<file path="config.mk">
export PLATFORM = asap7
export DESIGN_NAME = alu_result_pipe
export DESIGN_NICKNAME = d
export VERILOG_FILES = /design/src/rtl/alu_result_pipe.sv
export SDC_FILE = /design/constraint.sdc
export NUM_CORES = 1
export LEC_CHECK = 0
export BUFFER_PORTS_ARGS = -buffer_cell BUFx4_ASAP7_75t_R
export CAP_MARGIN = 20
export CORE_MARGIN = 2.5
export CORE_UTILIZATION = 24
export CORNER = BC
export DETAILED_ROUTE_END_ITERATION = 10
export RECOVER_POWER = 50
export SLEW_MARGIN = 20
export SYNTH_ARGS = -nofsm -noshare
export SYNTH_HDL_FRONTEND = slang
export SYNTH_SLANG_ARGS = --single-unit
export TNS_END_PERCENT = 1
</file>
<file path="constraint.sdc">
# times in ps, capacitances in fF
create_clock -name clk -period 220 [get_ports clk]
set_input_delay 11 -clock clk [delete_from_list [all_inputs] [get_ports clk]]
set_output_delay 11 -clock clk [all_outputs]
set_load 10 [all_outputs]
</file>
<file path="src/rtl/alu_result_pipe.sv">
`default_nettype none
// ============================================================================
// Module   : alu_result_pipe
// Purpose  : Execute-to-memory pipeline stage that sits right after the ALU.
//            A 2-entry skid buffer (main + skid) holds the ALU result, its
//            flags and the destination tag. Valid/ready handshakes are used
//            on both sides. The architectural NZCV register is updated when
//            a flag-setting op retires. A saturating counter tracks retired
//            ops that overflowed.
// Ports    : clk, rst_n                    - clock, async active-low reset
//            in_valid/in_ready             - upstream handshake (ready is
//                                            registered)
//            in_resultado, in_rd, in_we    - ALU result, dest tag, RF write
//            in_cout/zero/neg/overflow     - ALU flags
//            in_set_flags                  - op updates NZCV on retire
//            flush                         - squash all buffered entries
//            out_valid/out_ready           - downstream handshake
//            out_resultado, out_rd, out_we - head entry fields
//            out_flags                     - head flags {neg,zero,cout,ovf}
//            nzcv_q                        - architectural flags {N,Z,C,V}
//            ovf_count                     - saturating overflow retire count
// Revision : 1.0 - initial release
// ============================================================================
module alu_result_pipe #(
  parameter int N     = 32,
  parameter int REG_W = 4,
  parameter int CNT_W = 16
) (
  input  logic             clk,
  input  logic             rst_n,
  input  logic             in_valid,
  output logic             in_ready,
  input  logic [N-1:0]     in_resultado,
  input  logic             in_cout,
  input  logic             in_zero,
  input  logic             in_neg,
  input  logic             in_overflow,
  input  logic [REG_W-1:0] in_rd,
  input  logic             in_we,
  input  logic             in_set_flags,
  input  logic             flush,
  output logic             out_valid,
  input  logic             out_ready,
  output logic [N-1:0]     out_resultado,
  output logic [REG_W-1:0] out_rd,
  output logic             out_we,
  output logic [3:0]       out_flags,
  output logic [3:0]       nzcv_q,
  output logic [CNT_W-1:0] ovf_count
);

  // Entry layout: {result, rd, we, set_flags, neg, zero, cout, overflow}
  localparam int ENT_W = N + REG_W + 6;
  localparam logic [CNT_W-1:0] C_CNT_MAX = '1;

  typedef enum logic [1:0] {
    EMPTY = 2'd0,
    ONE   = 2'd1,
    FULL  = 2'd2
  } state_t;

  state_t             r_state;
  state_t             w_state_nxt;
  logic [ENT_W-1:0]   r_main;
  logic [ENT_W-1:0]   r_skid;
  logic               r_in_ready;
  logic               r_out_valid;
  logic [3:0]         r_nzcv;
  logic [CNT_W-1:0]   r_ovf_count;

  logic [ENT_W-1:0]   w_in_ent;
  logic               w_acc;
  logic               w_ret;
  logic               w_load_main_in;
  logic               w_load_main_skid;
  logic               w_load_skid;

  assign w_in_ent = {in_resultado, in_rd, in_we, in_set_flags,
                     in_neg, in_zero, in_cout, in_overflow};

  // An input offered during a flush is discarded, so it never counts as
  // accepted. A retire still completes in the flush cycle.
  assign w_acc = in_valid & r_in_ready & ~flush;
  assign w_ret = r_out_valid & out_ready;

  // --------------------------------------------------------------------------
  // Occupancy FSM: state register
  // --------------------------------------------------------------------------
  always_ff @(posedge clk or negedge rst_n) begin
    if (!rst_n) begin
      r_state <= EMPTY;
    end else begin
      r_state <= w_state_nxt;
    end
  end

  // --------------------------------------------------------------------------
  // Occupancy FSM: next state and entry load controls
  // --------------------------------------------------------------------------
  always_comb begin
    w_state_nxt      = r_state;
    w_load_main_in   = 1'b0;
    w_load_main_skid = 1'b0;
    w_load_skid      = 1'b0;
    unique case (r_state)
      EMPTY: begin
        if (w_acc) begin
          w_state_nxt    = ONE;
          w_load_main_in = 1'b1;
        end
      end
      ONE: begin
        if (w_acc && !w_ret) begin
          w_state_nxt = FULL;
          w_load_skid = 1'b1;
        end else if (!w_acc && w_ret) begin
          w_state_nxt = EMPTY;
        end else if (w_acc && w_ret) begin
          w_load_main_in = 1'b1;
        end
      end
      FULL: begin
        // in_ready is low here, so no accept can coincide with the retire.
        if (w_ret) begin
          w_state_nxt      = ONE;
          w_load_main_skid = 1'b1;
        end
      end
      default: begin
        w_state_nxt = EMPTY;
      end
    endcase
    if (flush) begin
      w_state_nxt      = EMPTY;
      w_load_main_in   = 1'b0;
      w_load_main_skid = 1'b0;
      w_load_skid      = 1'b0;
    end
  end

  // --------------------------------------------------------------------------
  // Entry storage and registered handshake outputs. Main is left untouched
  // when it is not reloaded, which keeps out_* stable under backpressure.
  // --------------------------------------------------------------------------
  always_ff @(posedge clk or negedge rst_n) begin
    if (!rst_n) begin
      r_main      <= '0;
      r_skid      <= '0;
      r_in_ready  <= 1'b1;
      r_out_valid <= 1'b0;
    end else begin
      if (w_load_main_in) begin
        r_main <= w_in_ent;
      end else if (w_load_main_skid) begin
        r_main <= r_skid;
      end
      if (w_load_skid) begin
        r_skid <= w_in_ent;
      end
      r_in_ready  <= (w_state_nxt != FULL);
      r_out_valid <= (w_state_nxt != EMPTY);
    end
  end

  // --------------------------------------------------------------------------
  // Retire side effects: NZCV update and saturating overflow counter
  // --------------------------------------------------------------------------
  always_ff @(posedge clk or negedge rst_n) begin
    if (!rst_n) begin
      r_nzcv      <= 4'd0;
      r_ovf_count <= '0;
    end else if (w_ret) begin
      if (r_main[4]) begin
        r_nzcv <= r_main[3:0];
      end
      if (r_main[0] && (r_ovf_count != C_CNT_MAX)) begin
        r_ovf_count <= r_ovf_count + 1'b1;
      end
    end
  end

  assign in_ready      = r_in_ready;
  assign out_valid     = r_out_valid;
  assign out_resultado = r_main[ENT_W-1 -: N];
  assign out_rd        = r_main[REG_W+5:6];
  assign out_we        = r_main[5];
  assign out_flags     = r_main[3:0];
  assign nzcv_q        = r_nzcv;
  assign ovf_count     = r_ovf_count;

endmodule
`default_nettype wire

</file>
<file path="asap7_excerpts/config.mk">
# From asap7/config.mk (excerpt)
# A value set with ?= is a default, which the design's own settings replace.
export DONT_USE_CELLS          = *x1p*_ASAP7* *xp*_ASAP7*
export DONT_USE_CELLS          += SDF* ICG*
export PLACE_DENSITY ?= 0.60
export MIN_ROUTING_LAYER       ?= M2
export MIN_CLK_ROUTING_LAYER   ?= M4
export MAX_ROUTING_LAYER       ?= M7
</file>
<file path="asap7_excerpts/tech.lef">
# From asap7/lef/asap7_tech_1x_201209.lef (excerpt)
LAYER M1
  TYPE ROUTING ;
  DIRECTION VERTICAL ;
  PITCH 0.036 ;
  WIDTH 0.018 ;
END M1
LAYER M2
  TYPE ROUTING ;
  DIRECTION HORIZONTAL ;
  WIDTH 0.018 ;
  PITCH 0.045 0.036 ;
END M2
LAYER M3
  TYPE ROUTING ;
  DIRECTION VERTICAL ;
  PITCH 0.036 ;
  WIDTH 0.018 ;
END M3
LAYER M4
  TYPE ROUTING ;
  DIRECTION HORIZONTAL ;
  PITCH 0.048 ;
  WIDTH 0.024 ;
END M4
LAYER M5
  TYPE ROUTING ;
  DIRECTION VERTICAL ;
  PITCH 0.048 ;
  WIDTH 0.024 ;
END M5
LAYER M6
  TYPE ROUTING ;
  DIRECTION HORIZONTAL ;
  PITCH 0.064 ;
  WIDTH 0.032 ;
END M6
LAYER M7
  TYPE ROUTING ;
  DIRECTION VERTICAL ;
  PITCH 0.064 ;
  WIDTH 0.032 ;
  TYPE ROUTING ;
  DIRECTION VERTICAL ;
END M7
# From asap7/lef/asap7sc7p5t_28_R_1x_220121a.lef (excerpt)
SITE asap7sc7p5t
  CLASS CORE ;
  SIZE 0.054 BY 0.270 ;
END asap7sc7p5t
</file>
<file path="asap7_excerpts/setRC.tcl">
# From asap7/setRC.tcl (excerpt)
# kohm/um and fF/um, for estimates until the routed wires are extracted.
set_layer_rc -layer M2 -resistance 4.62311E-02 -capacitance 1.84542E-01
set_layer_rc -layer M3 -resistance 3.63251E-02 -capacitance 1.53955E-01
set_layer_rc -layer M4 -resistance 2.03083E-02 -capacitance 1.89434E-01
set_layer_rc -layer M5 -resistance 1.93005E-02 -capacitance 1.71593E-01
set_layer_rc -layer M6 -resistance 1.18619E-02 -capacitance 1.76146E-01
set_layer_rc -layer M7 -resistance 1.25311E-02 -capacitance 1.47030E-01
set_wire_rc -signal -resistance 3.23151E-02 -capacitance 1.73323E-01
set_wire_rc -clock -resistance 5.13971E-02 -capacitance 1.44549E-01
</file>
<file path="asap7_excerpts/cells.lib">
/* An excerpt, not the whole library; the values are those that the flow read. Cells: for some kinds
   of gate, the type with the most total area after synthesis (run 1). It also covers part of the
   worst setup path after synthesis (run 1). Some of that path's arcs have their delay table, with
   only the index points near the path's slews and loads. All files have the units and conditions of
   the first. Everything else is left out. */
/* asap7/lib/NLDM/asap7sc7p5t_AO_RVT_FF_nldm_211120.lib.gz */
library (asap7sc7p5t_AO_RVT_FF_nldm_211120) {
  delay_model : table_lookup;
  capacitive_load_unit (1,ff);
  leakage_power_unit : "1pW";
  time_unit : "1ps";
  voltage_unit : "1V";
  nom_temperature : 0;
  nom_voltage : 0.77;
  operating_conditions (PVT_0P77V_0C) {
    process : 1;
    temperature : 0;
    voltage : 0.77;
  }
  cell (AO221x1_ASAP7_75t_R) {
    area : 0.1458;
    leakage_power () {
      value : 77.6341;
    }
    pin (Y) {
      direction : output;
      function : "(A1 * A2) + (B1 * B2) + (C)";
    }
    pin (A1) {
      direction : input;
      capacitance : 0.524398;
      rise_capacitance : 0.51688;
      fall_capacitance : 0.524398;
    }
    pin (A2) {
      direction : input;
      capacitance : 0.490212;
      rise_capacitance : 0.487368;
      fall_capacitance : 0.490212;
    }
    pin (B1) {
      direction : input;
      capacitance : 0.570435;
      rise_capacitance : 0.570421;
      fall_capacitance : 0.570435;
    }
    pin (B2) {
      direction : input;
      capacitance : 0.537586;
      rise_capacitance : 0.537586;
      fall_capacitance : 0.532511;
    }
    pin (C) {
      direction : input;
      capacitance : 0.534412;
      rise_capacitance : 0.526688;
      fall_capacitance : 0.534412;
    }
  }
}
/* asap7/lib/NLDM/asap7sc7p5t_INVBUF_RVT_FF_nldm_220122.lib.gz */
library (asap7sc7p5t_INVBUF_RVT_FF_nldm_211120) {
  lu_table_template (delay_template_7x7_x1) {
    variable_1 : input_net_transition;
    variable_2 : total_output_net_capacitance;
  }
  cell (BUFx2_ASAP7_75t_R) {
    area : 0.0729;
    leakage_power () {
      value : 86.9786;
    }
    pin (Y) {
      direction : output;
      function : "A";
      timing () {
        related_pin : "A";
        timing_sense : positive_unate;
        timing_type : combinational;
        cell_rise (delay_template_7x7_x1) {
          index_1 ("5, 10");
          index_2 ("2.88, 5.76, 11.52");
          values ( \
            "15.1458, 19.2469, 27.0069", \
            "16.6819, 20.7855, 28.5441" \
          );
        }
      }
    }
    pin (A) {
      direction : input;
      capacitance : 0.577042;
      rise_capacitance : 0.577042;
      fall_capacitance : 0.576706;
    }
  }
}
/* asap7/lib/NLDM/asap7sc7p5t_SIMPLE_RVT_FF_nldm_211120.lib.gz */
library (asap7sc7p5t_SIMPLE_RVT_FF_nldm_250407) {
  lu_table_template (delay_template_7x7) {
    variable_1 : input_net_transition;
    variable_2 : total_output_net_capacitance;
  }
  cell (NAND2x1_ASAP7_75t_R) {
    area : 0.08748;
    pin (Y) {
      direction : output;
      function : "(!A) + (!B)";
      timing () {
        related_pin : "A";
        timing_sense : negative_unate;
        timing_type : combinational;
        cell_rise (delay_template_7x7) {
          index_1 ("10, 20, 40, 80");
          index_2 ("1.44, 2.88, 5.76");
          values ( \
            "11.4082, 15.3268, 23.0008", \
            "14.6909, 18.764, 26.4519", \
            "19.5726, 24.8797, 33.49", \
            "26.6672, 33.6571, 44.9163" \
          );
        }
      }
    }
    pin (A) {
      direction : input;
      capacitance : 1.07898;
      rise_capacitance : 1.07898;
      fall_capacitance : 1.04531;
    }
    pin (B) {
      direction : input;
      capacitance : 1.08055;
      rise_capacitance : 1.07894;
      fall_capacitance : 1.08055;
    }
  }
  cell (NOR2x1_ASAP7_75t_R) {
    area : 0.08748;
    cell_leakage_power : 45.8729;
    leakage_power () {
      value : 45.8729;
    }
    pin (Y) {
      direction : output;
      function : "(!A * !B)";
    }
    pin (A) {
      direction : input;
      capacitance : 1.08944;
      rise_capacitance : 1.05275;
      fall_capacitance : 1.08944;
    }
    pin (B) {
      direction : input;
      capacitance : 1.10419;
      rise_capacitance : 1.10419;
      fall_capacitance : 1.10223;
    }
  }
  cell (OR2x2_ASAP7_75t_R) {
    area : 0.08748;
    pin (Y) {
      direction : output;
      function : "(A) + (B)";
      timing () {
        related_pin : "A";
        timing_sense : positive_unate;
        timing_type : combinational;
        cell_rise (delay_template_7x7) {
          index_1 ("20, 40, 80");
          index_2 ("1.44, 2.88");
          values ( \
            "18.7859, 21.135", \
            "23.0483, 25.4439", \
            "28.7377, 31.2608" \
          );
        }
      }
    }
    pin (A) {
      direction : input;
      capacitance : 0.574119;
      rise_capacitance : 0.561511;
      fall_capacitance : 0.574119;
    }
    pin (B) {
      direction : input;
      capacitance : 0.572042;
      rise_capacitance : 0.572042;
      fall_capacitance : 0.571471;
    }
  }
}
/* asap7/lib/NLDM/asap7sc7p5t_SEQ_RVT_FF_nldm_220123.lib */
library (asap7sc7p5t_SEQ_RVT_FF_nldm_220123) {
  lu_table_template (delay_template_7x7) {
    variable_1 : input_net_transition;
    variable_2 : total_output_net_capacitance;
  }
  cell (DFFASRHQNx1_ASAP7_75t_R) {
    area : 0.37908;
    leakage_power () {
      value : 190.671;
    }
    pin (QN) {
      direction : output;
      function : "IQN";
      timing () {
        related_pin : "CLK";
        timing_sense : non_unate;
        timing_type : rising_edge;
        cell_rise (delay_template_7x7) {
          index_1 ("5, 10, 20");
          index_2 ("1.44, 2.88");
          values ( \
            "40.4758, 46.3054", \
            "42.001, 47.8334", \
            "44.7092, 50.5411" \
          );
        }
      }
    }
    pin (CLK) {
      direction : input;
      capacitance : 0.503152;
      rise_capacitance : 0.503152;
      fall_capacitance : 0.502958;
    }
    pin (D) {
      direction : input;
      capacitance : 0.623429;
      rise_capacitance : 0.623429;
      fall_capacitance : 0.620511;
    }
    pin (RESETN) {
      direction : input;
      capacitance : 0.802909;
      rise_capacitance : 0.802909;
      fall_capacitance : 0.800303;
    }
    pin (SETN) {
      direction : input;
      capacitance : 1.16446;
      rise_capacitance : 1.16211;
      fall_capacitance : 1.16446;
    }
    ff (IQN,IQNN) {
      clear : "!SETN";
      clocked_on : "CLK";
      next_state : "!D";
      preset : "!RESETN";
    }
  }
}
</file>
======== After elaboration in Yosys (flattened, before gate mapping) ========
Cells that the tools add are included.
word-level totals
  bits in latches ......................... 0
  memories kept ........................... 0
  RAM bits ................................ 0
  flip-flop bits (word level) ............. 108
  word-level logic and storage cells ...... 47
  memory bits (read-only) ................. 0
cells by class
  div/mod/pow operators ................... 0
  equal/unequal tests ..................... 4
  magnitude comparators ................... 0
  bitwise operators ....................... 4
  multipliers ............................. 0
  reduce and logical (&&, ||, !) cells .... 11
  shift-type cells ........................ 0
  muxes and demuxes ....................... 20
  $add $sub $neg .......................... 1
operators by type and width
  kind                   count
  $mux 42                2
  $add 16x1->16 const B  1
  $ne 16x16->1 const B   1
  $mux 1                 11
  $mux 2                 5
  $pmux 2 s3             1
  $logic_and 1x1->1      4
  $reduce_and 2->1       2
  $reduce_bool 2->1      2
  $and 1x1->1            3
  $eq 2x1->1 const B     1
  $eq 2x2->1 const B     1
  $logic_not 1->1        2
  $logic_not 2->1        1
  $ne 2x2->1 const B     1
  $pmux 1 s2             1
  $not 1->1              1

======== Depth between registers and ports, before layout ========
Gate-level depths: netlist (run 1).
  depth after elaboration ................. 9
  depth in mapped cells ................... 7
  gate-level depth less buffers ........... 5

======== Worst setup path before layout (run 1) ========
Ideal clock, no wire load.
  kind .................................... reg2reg
  start point ............................. register r_out_valid, in the netlist out_valid
  end point ............................... register r_main[0]
  arrival time ............................ 182.8 ps
  period minus slack after synthesis ...... 197.7 ps
  slack ................................... 22.3 ps
  stages on the path, launching flop included .. 8
  data required time ...................... 205.1 ps
  cell sequence ........................... DFFASRHQNx1 > INVx2 > NAND2x1 > OR2x2 > BUFx3 > AND2x4 > BUFx2 > AO221x1
on the way
  word-level cells in the longest chain between the ends .. 8
  elaborated cells between the ends (all ways) .. 15
  classes of those cells .................. mux (9); bitwise (1); reduce/logical (5)
ends and longest elaborated chain
  item                                                 line  text
  start: declaration                                   67    logic r_out_valid;
  start signal: assignment                             161   r_out_valid <= (w_state_nxt != EMPTY);
  $and 1x1->1 (*)                                      84    assign w_ret = r_out_valid & out_ready;
  $logic_and 1x1->1                                    118   end else if (w_acc && w_ret) begin
  $mux 1                                               118
  $mux 1                                               116   end else if (!w_acc && w_ret) begin
  $mux 1                                               113   if (w_acc && !w_ret) begin
  $pmux 1 s2                                           105   unique case (r_state)
  $mux 1                                               133   if (flush) begin
  $mux 42 / $reduce_bool 2->1 (equally long branches)  --
  end signal: assignment                               153   r_main <= w_in_ent;
  end signal: assignment                               155   r_main <= r_skid;
  end: declaration                                     64    logic [ENT_W-1:0] r_main;
Mark *: on every way between the ends. The rest lies on a longest branch, timed or not.
A chain may end at the register's enable or synchronous reset.

======== Final worst setup path (run 1) ========
  start point ............................. register r_out_valid, in the netlist out_valid
  end point ............................... register r_skid[6]
on the way
  word-level cells in the longest chain between the ends .. 6
ends and longest elaborated chain
  item                    line  text
  $and 1x1->1             84
  $logic_not 1->1         113
  $logic_and 1x1->1       113
  $mux 1                  113
  $mux 1                  105
  $mux 1                  133
  end signal: assignment  158   r_skid <= w_in_ent;
  end: declaration        65    logic [ENT_W-1:0] r_skid;
No other way between the ends.

======== Cells and area after synthesis (run 1), for the excerpt's cell types ========
cells by type
  library cell      count  area of all instances (sq um)
  DFFASRHQNx1       108    40.941
  NOR2x1            89     7.786
  AO221x1           42     6.124
  BUFx2             56     4.082
  NAND2x1           8      0.700
  OR2x2             3      0.262
  other types (18)  182    14.201
  all cells         488    74.096

======== Slew, load and delay along the worst setup path after synthesis (run 1) ========
Ideal clock, no wire load.
start of the path
  kind .................................... reg2reg
  clock arrival at the launching flip-flop .. 0.0 ps
arcs
  library cell  arc        transitions   input transition (ps)  output load (fF)  cell delay (ps)  output arrival (ps)
  DFFASRHQNx1   CLK to QN  rise to rise  0.0                    2.57              43.5             43.5
  INVx2         A to Y     rise to fall  25.5                   12.85             24.2             67.8
  NAND2x1       A to Y     fall to rise  35.3                   2.28              21.4             89.1
  OR2x2         A to Y     rise to rise  24.7                   0.69              18.6             107.7
  BUFx3         A to Y     rise to rise  6.2                    5.60              16.4             124.1
  AND2x4        B to Y     rise to rise  14.3                   3.80              17.4             141.5
  BUFx2         A to Y     rise to rise  9.8                    5.70              20.6             162.1
  AO221x1       B1 to Y    rise to rise  19.8                   0.62              20.7             182.8
at the end point
  arrival time ............................ 182.8 ps
  data required time ...................... 205.1 ps
  slack ................................... 22.3 ps

==> metrics, run 1 <==
Arrival @ worst endpoint 244 ps; Sink Count 108; worst hold-check path type input port to register; post-synthesis cell area 74.1 sq um; synthesis-to-layout area growth 40.9%; post-DP HPWL 1250 um; Via Count 5692; max cap viols 0; Synth cell types 24; count of cells resized by post-cts repair 0; aggregate global-route resource usage 4.48%; share of layout cells above drive strength 1 40.2%; simple-gate share of the synthesized area 16.1%; Most used DFF post-synth DFFASRHQNx1; drt first pass iters 4; Worst R2R Start out_valid$_DFF_PN0_; R2R setup slack 15 ps; post-synthesis async set-or-reset flop share 100%; IO Pins 110; largest family of logic cells by synthesized area simple AND/OR/NAND/NOR gates; Final GP Congestion 0.516; clock period minus final worst setup slack 205 ps; Root Driver BUFx4; number of global-route vias before repair 5245; relative slew slack 43.3%; RSZ-0062 raised after global routing false; die footprint 509 sq um; post-synthesis adder-cell area fraction 0%; Max clock buf depth 2; Final Max Tran Viols 0; Layout Skew 4.36 ps; CTS tree built; top post-synthesis cells by area DFFASRHQNx1 55%, NOR2x1 11%, AO221x1 8.3%; Peak VDD IR 0.00498 V; area leader, netlist DFFASRHQNx1; Power Density 29800 nW/um^2; final worst setup slack 15.1 ps; largest net degree at the start of global routing 50; Seq/Total Area, Yosys 55.3%; Worst Tran Pin Value 182 ps; Tcrit/Tclk final 93.1%; XOR/XNOR share of the synthesized area 2.22%; Startpoint Class register; Reg2Reg Capture Point r_skid[6]$_DFFE_PN0P_; WL per Instance 1.93 um; net total in the final layout 885; Leak Pwr 46.9 nW; Iteration-0 DRC Markers 202; Synth top area share 55.3%; worst path required time 259 ps; WHS Endpoint r_state[1]$_DFF_PN0_; top cells by count, synth 108 x DFFASRHQNx1, 89 x NOR2x1, 69 x INVx1; Starting Density 24.5%; # fillers 1448; clk slew on worst S/H paths 24 ps; Die Height 22.6 um; CP endpoint kind register; Reg2Reg Depth 8; fmax 4880 MHz; Skew-Pair Late Insertion Delay 52 ps; antenna cells 0; fin area 104 sq um; row count 64; first-pass GRT wire length 2860 um; Final ANT Viol Nets 0; DP Area 91.3 sq um; core area 302 sq um; WS Path Type register to register; # setup viols final 0; Critical Path Fanout Max 14; Setup TNS 0 ps; H-tree depth 3; Worst Hold Launch out_ready; Synth Register Bits 108; Core Util, Final 34.5%; Congestion Overflow GR 0; Avg Vias per Cell 5.86; syn avg cell area 0.152 sq um; post-synthesis compound-gate area fraction 15.8%; status complete, no violations; Die Span X 22.6 um; final wirelength 1880 um; Syn Inst Count 488; Final Hold Fails 0; Yosys warnings 1; residual DRC count 0; PortBufs 109; CTS buffer count 9; Power, Total 3.11 mW; hold path cells 4; Setup WS pre-CTS 22.0 ps; most common cell in the synthesized netlist DFFASRHQNx1
## logic make-up (layout without fill, tap and decap cells)
kind of cell	count (synthesis)	count (layout)
and+or+nand+nor	133	133
xor gates and xnor gates	10	10
DFF	108	108
other	1	108
buffers and inverters	134	382
AOI/OAI and AO/OA	102	102
## flip-flops by register name, summed over array words and instances (netlist names)
| signal | flops |
|---|---|
| r_skid | 42 |
| in_ready | 1 |
| r_state | 2 |
| nzcv_q | 4 |
| r_main | 42 |
| out_valid | 1 |
| ovf_count | 16 |
## final cells by class
cell class	count	area, sq um	area share (%)
clock buffer	12	1.50	1.44
clock inverter	4	0.350	0.335
inverter	71	3.12	2.99
multi-input combinational	245	25.4	24.3
sequential	108	40.9	39.2
tap	128	3.73	3.58
tie	108	4.72	4.53
timing repair buffer	295	24.6	23.6
## timing repair
item,4_1_cts,5_1_grt
hold buffers,137,22
endpoints found under the hold margin,139,22
endpoints found under the setup margin,0,16
setup buffers,0,5
## power by group
part / internal [mW] / total, mW / switching [mW]
sequential: 1.03 / 1.20 / 0.171
combinational: 0.638 / 1.46 / 0.822
clock: 0.183 / 0.445 / 0.262
total: 1.85 / 3.11 / 1.26
## cells in the final DEF, fill, tap and decap left out, types with 5 or more instances in the layout
| cell | n |
|---|---|
| AND2x2 | 6 |
| INVx1 | 70 |
| BUFx3 | 19 |
| AO221x1 | 42 |
| BUFx2 | 187 |
| AOI21x1 | 5 |
| OR3x1 | 9 |
| NOR2x1 | 89 |
| OR4x1 | 7 |
| OA21x2 | 7 |
| DFFASRHQNx1 | 108 |
| TIEHIx1 | 108 |
| BUFx6f | 5 |
| NAND2x1 | 8 |
| BUFx4 | 93 |
| AND3x1 | 6 |
| AO21x1 | 45 |
| XNOR2x2 | 7 |
## critical path, stage by stage, from the launching register on
cell and delay [ps]:
DFFASRHQNx1 49, INVx1 20, AND2x2 27, NOR3x2 13, BUFx6f 18, BUFx6f 22, NOR2x1 9, AO21x1 12
BUFx2 12
## layer usage
layer  vias to the layer above  share of wire (%)  global-route usage, %  wire [um]
M2                        3164                 38                   9.42        719
M4                          87                 10                   2.34        189
M5                           0                5.2                   1.62         97
M7                           -                  0                      0          0
M6                           0                  0                      0          0
M1                        2141                  -                      -          -
M3                         300                 46                   8.58        871
## worst max path at each step
stage	end	slack, ps	start
floorplan	r_main[0]$_DFFE_PN0P_	22	out_valid$_DFF_PN0_
global placement	ovf_count[11]$_DFFE_PN0P_	23	ovf_count[6]$_DFFE_PN0P_
detailed placement	ovf_count[11]$_DFFE_PN0P_	22	ovf_count[6]$_DFFE_PN0P_
CTS	r_skid[20]$_DFFE_PN0P_	8	out_valid$_DFF_PN0_
global route	r_skid[7]$_DFFE_PN0P_	7	out_valid$_DFF_PN0_
finish	r_skid[6]$_DFFE_PN0P_	15	out_valid$_DFF_PN0_
## metrics by stage
stage	hold slack (ps)	std cells
after CTS	0.158	944
after floorplan	-14.8	595
after detailed placement	25.3	791
final	2.80	971
after global routing	0.323	971
after global placement	24.9	791
(Power assumes the default switching activity.)
==> run 2, diff against run 1 <==
- CTS_BUF_LIST: not set -> BUFx8_ASAP7_75t_R
==> run 2 against run 1 <==
Global-route usage fell by 0.15 points. Worst setup slack gained 4.9 ps. Via count decreased by 5.5%. Sequential power hardly changed. Wire length down 4.1%. Core utilization decreased by 1.7 points. Die area unchanged. Cell count decreased by 7.4%. Clock skew is 0.49 ps lower. Sequential cell count stayed put. First-iteration DRC count is 7.4% higher. Non-clock buffer count fell by 72.
==> metrics, run 2 (synthesized netlist as in run 1, its figures left out) <==
clk slew on worst S/H paths 16 ps; Setup WS pre-CTS 22.0 ps; # fillers 1424; row count 64; Arrival @ worst endpoint 230 ps; most frequent cells in the layout 127 x BUFx2, 108 x DFFASRHQNx1, 108 x TIEHIx1; Skew-Pair Late Insertion Delay 44 ps; sequential power share 40.0%; Logic pwr share 43.2%; Tcrit/Tclk final 90.9%; Setup TNS 0 ps; first-pass GRT wire length 2760 um; final wirelength 1800 um; IO Pins 110; residual DRC count 0; Iteration-0 DRC Markers 217; cell mode on critical path OR4x1; PortBufs 109; Core Util, Final 32.8%; final worst setup slack 20.0 ps; CP endpoint kind register; drt first pass iters 4; Power Density 30400 nW/um^2; Congestion Overflow GR 0; Die Span X 22.6 um; Critical Path Fanout Max 4; H-tree depth 3; CTS buffer count 9; core area 302 sq um; post-DP HPWL 1250 um; Layout Skew 3.87 ps; number of global-route vias before repair 5034; Final Max Tran Viols 0; Switching Fraction 40.6%; Final Hold Fails 0; antenna cells 0; RSZ-0062 raised after global routing false; synthesis-to-layout area growth 33.9%; Root Driver BUFx8; Pint 1.79 mW; Setup Fix Bufs, Post-CTS 0; Starting Density 24.5%; commonest non-fill, non-tap cell in the layout BUFx2; P_sw 1.22 mW; Final ANT Viol Nets 0; Max clock buf depth 2; Worst Tran Pin Value 133 ps; # setup viols final 0; worst path required time 250 ps; worst-path cell chain OR5x1, OR4x1, OR3x2, OR4x1, XNOR2x1; Via Count 5377; Final GP Congestion 0.516; WL per Instance 2.00 um; CP max-delay cell DFFASRHQNx1; max incr delay on CP 48 ps; die footprint 509 sq um; fmax 5000 MHz; status complete, no violations; Cells after DPL 791; Clk pwr share 16.8%; CTS tree built; Startpoint Class register; Peak VDD IR 0.00544 V; Finished Layout Cells 899; Sink Count 108; max cap viols 0; aggregate global-route resource usage 4.33%; net total in the final layout 813; Leak Pwr 43.7 nW; share of layout cells above drive strength 1 34.8%; largest net degree at the start of global routing 43; Die Height 22.6 um; relative slew slack 58.6%; WS Path Type register to register; clock period minus final worst setup slack 200 ps; Avg Vias per Cell 5.98; worst hold-check path type input port to register
## run 2: worst paths after layout
| kind | cells past startpoint | to | start | slack (ps) |
|---|---|---|---|---|
| worst max-delay path | 5 | ovf_count[11]$_DFFE_PN0P_ | ovf_count[6]$_DFFE_PN0P_ | 20 |
| worst min-delay path | 3 | r_state[1]$_DFF_PN0_ | out_ready | 3 |
| worst max register to register | 5 | ovf_count[11]$_DFFE_PN0P_ | ovf_count[6]$_DFFE_PN0P_ | 20 |
| worst min register to register | 1 | ovf_count[15]$_DFFE_PN0P_ | ovf_count[15]$_DFFE_PN0P_ | 39 |
| max in group asynchronous | 5 | ovf_count[3]$_DFFE_PN0P_ | rst_n | 114 |
| min in group asynchronous | 4 | r_skid[24]$_DFFE_PN0P_ | rst_n | 16 |
## run 2: power groups by stage
stage / combinational (mW) / sequential, mW / clock [mW]
after floorplan: 1.02 / 1.22 / 0
after detailed placement: 1.32 / 1.23 / 0
after global placement: 1.32 / 1.22 / 0
final: 1.30 / 1.21 / 0.506
after CTS: 1.36 / 1.21 / 0.517
after global routing: 1.36 / 1.22 / 0.537
## run 2: cell type report
class                      instances  area [sq um]  area share, %
inverter                          71          3.13           3.16
tap                              128          3.73           3.76
clock buffer                      11          1.92           1.94
timing repair buffer             223          19.0           19.1
tie                              108          4.72           4.76
clock inverter                     5         0.408          0.411
sequential                       108          40.9           41.3
multi-input combinational        245          25.4           25.6
## run 2: critical path: cells and delay by family (launching register included)
family           cells  cell delay [ps]
AND/OR/NAND/NOR      4              129
flip-flops           1               48
XOR/XNOR             1               10
## run 2: metrics by stage
| step | instance area (sq um) | total power [mW] | hold slack [ps] |
|---|---|---|---|
| 6_report | 99.2 | 3.02 | 2.56 |
| 5_1_grt | 99.2 | 3.12 | 0.806 |
| 4_1_cts | 100 | 3.09 | 0.0697 |
| 3_5_place_dp | 91.3 | 2.55 | 25.3 |
| 3_3_place_gp | 91.3 | 2.54 | 24.9 |
| 2_1_floorplan | 78.8 | 2.24 | -14.8 |
## run 2: timing repair
item                                   CTS  global route
resized for setup                        0             0
hold buffers                            89             3
endpoints found under the hold margin  136             3
## run 2: metal layers
layer	vias to the layer above	GRT usage (%)	share of wire (%)	wire length, um
M5	0	1.62	5.1	92
M7	-	0	0	0
M4	78	2.41	11	193
M6	0	0	0	0
M1	1997	-	-	-
M3	293	8.26	47	839
M2	3009	8.97	38	676
==> run 3, diff against run 2 <==
- clock period: 220 -> 175 ps (I/O delays scaled with it)
==> run 3 against run 2 <==
Global-route usage up 0.062 points. Critical path depth is the same. Power grew 29%. Largest power group unchanged. Non-clock buffer count increased by 26. The flow now finishes with violations (setup timing). Combinational power grew 35%. Sequential share of layout area is 1.5 points lower. Register-to-register slack worse by 33 ps. First-iteration DRC count down 17%. Sequential cell count unchanged. Worst setup slack worse by 33 ps. Critical path type unchanged.
==> metrics, run 3 (synthesized netlist as in run 1, its figures left out) <==
fin area 103 sq um; Skew-Pair Late Insertion Delay 43 ps; clk slew on worst S/H paths 15 ps; R2R setup slack -13 ps; Die Span X 22.6 um; worst hold-check path type input port to register; net total in the final layout 839; clock period minus final worst setup slack 188 ps; Max clock buf depth 2; gr busiest metal M2; antenna cells 0; Sink Count 108; hold path cells 4; Worst Tran Pin Value 166 ps; Congestion Overflow GR 0; share of layout cells above drive strength 1 37.0%; final wirelength 1830 um; M4 Usage GRT 1.89%; largest net degree at the start of global routing 39; CTS buffer count 9; violated checks setup timing; Via Count 5407; Final ANT Viol Nets 0; Reg2Reg Depth 5; CP delay by family, top simple AND/OR/NAND/NOR gates; worst path required time 205 ps; Setup crit start ovf_count[6]$_DFFE_PN0P_; synthesis-to-layout area growth 39.1%; Worst Hold Launch flush; Core Util, Final 34.1%; PortBufs 109; number of global-route vias before repair 5199; final worst setup slack -13.4 ps; Root Driver BUFx8; Worst R2R Start ovf_count[6]$_DFFE_PN0P_; CTS tree built; post-DP HPWL 1340 um; Die Height 22.6 um; drt first pass iters 4; Critical Path Fanout Max 4; global-route track usage on M2 9.23%; worst-path cell chain OR5x1, OR4x1, OR3x2, OR4x1, XNOR2x1; Starting Density 24.5%; Iteration-0 DRC Markers 181; CP endpoint kind register; most frequent cells in the layout 108 x DFFASRHQNx1, 108 x TIEHIx1, 108 x BUFx4; Power Density 37800 nW/um^2; Leak Pwr 48.4 nW; aggregate global-route resource usage 4.39%; Reg2Reg Capture Point ovf_count[11]$_DFFE_PN0P_; IO Pins 110; WS Path Type register to register; Tcrit/Tclk final 108%; DP Area 94.1 sq um; Layout Skew 2.81 ps; # fillers 1426; max incr delay on CP 43 ps; fmax 5310 MHz; status complete, but fails checks; row count 64; Buf/Inv on CP 0; Avg Vias per Cell 5.85; Arrival @ worst endpoint 218 ps; die footprint 509 sq um; Startpoint Class register; residual DRC count 0; first-pass GRT wire length 2800 um; core area 302 sq um; Final GP Congestion 0.521; relative slew slack 48.0%; CP max-delay cell DFFASRHQNx1; GRT M3 Usage 8.71%; cell mode on critical path OR4x1; Final Hold Fails 0; WL per Instance 1.97 um; WHS Endpoint out_valid$_DFF_PN0_; Power, Total 3.89 mW; H-tree depth 3; # setup viols final 71; max cap viols 0; Peak VDD IR 0.00662 V; RSZ-0062 raised after global routing true; Final Max Tran Viols 0; Setup WS pre-CTS -14.3 ps
[run 3: changes by cell type in the layout (fill, tap and decap cells not counted), sizes merged]
cell / before / now
BUF: 234 / 260
[run 3: how the worst max path moves through the flow]
stage	endpoint	slack, ps	depth (start not counted)
after CTS	ovf_count[11]$_DFFE_PN0P_	-14	5
after floorplan	ovf_count[11]$_DFFE_PN0P_	-18	5
after global placement	ovf_count[11]$_DFFE_PN0P_	-13	5
after global routing	ovf_count[11]$_DFFE_PN0P_	-18	5
final	ovf_count[11]$_DFFE_PN0P_	-13	5
after detailed placement	ovf_count[11]$_DFFE_PN0P_	-14	5
[run 3: through the flow]
step / instances / hold WS [ps] / setup TNS [ps]
detailed placement: 818 / 23.1 / -445
finish: 925 / 5.60 / -286
floorplan: 595 / -17.0 / -1490
CTS: 924 / 2.43 / -457
global route: 925 / 3.10 / -842
global placement: 818 / 22.9 / -429
[run 3: where the power goes]
group	switching, mW	internal (mW)
registers	0.207	1.30
logic	1.01	0.752
clock network	0.322	0.297
total	1.54	2.35
[run 3: area by class of cell]
cell class / instances / area [sq um] / area share (%)
flip-flops and latches: 108 / 40.9 / 39.7
multi-input cells: 245 / 25.6 / 24.9
repair buffers: 249 / 22.6 / 21.9
tie cells: 108 / 4.72 / 4.58
well taps: 128 / 3.73 / 3.62
inverters: 71 / 3.16 / 3.07
clock buffers: 11 / 1.92 / 1.87
clock inverters: 5 / 0.335 / 0.325
[run 3: tightest hold or removal path: stages]
cell and delay (ps):
BUFx2 10, BUFx4 17, BUFx2 15, NOR2x1 8
[run 3: per-layer routing]
layer / vias to the layer above / wire length (um)
M5: 0 / 93
M4: 78 / 169
M2: 2989 / 707
M7: - / 0
M1: 2049 / -
M3: 291 / 855
M6: 0 / 0
[run 3: timing repair]
item                       in CTS  in global routing
setup endpoints to repair      98                100
gates resized for setup         2                  3
hold endpoints to repair      124                  0
pin swaps                      24                  1
setup buffers                   0                  1
hold buffers                   90                  0
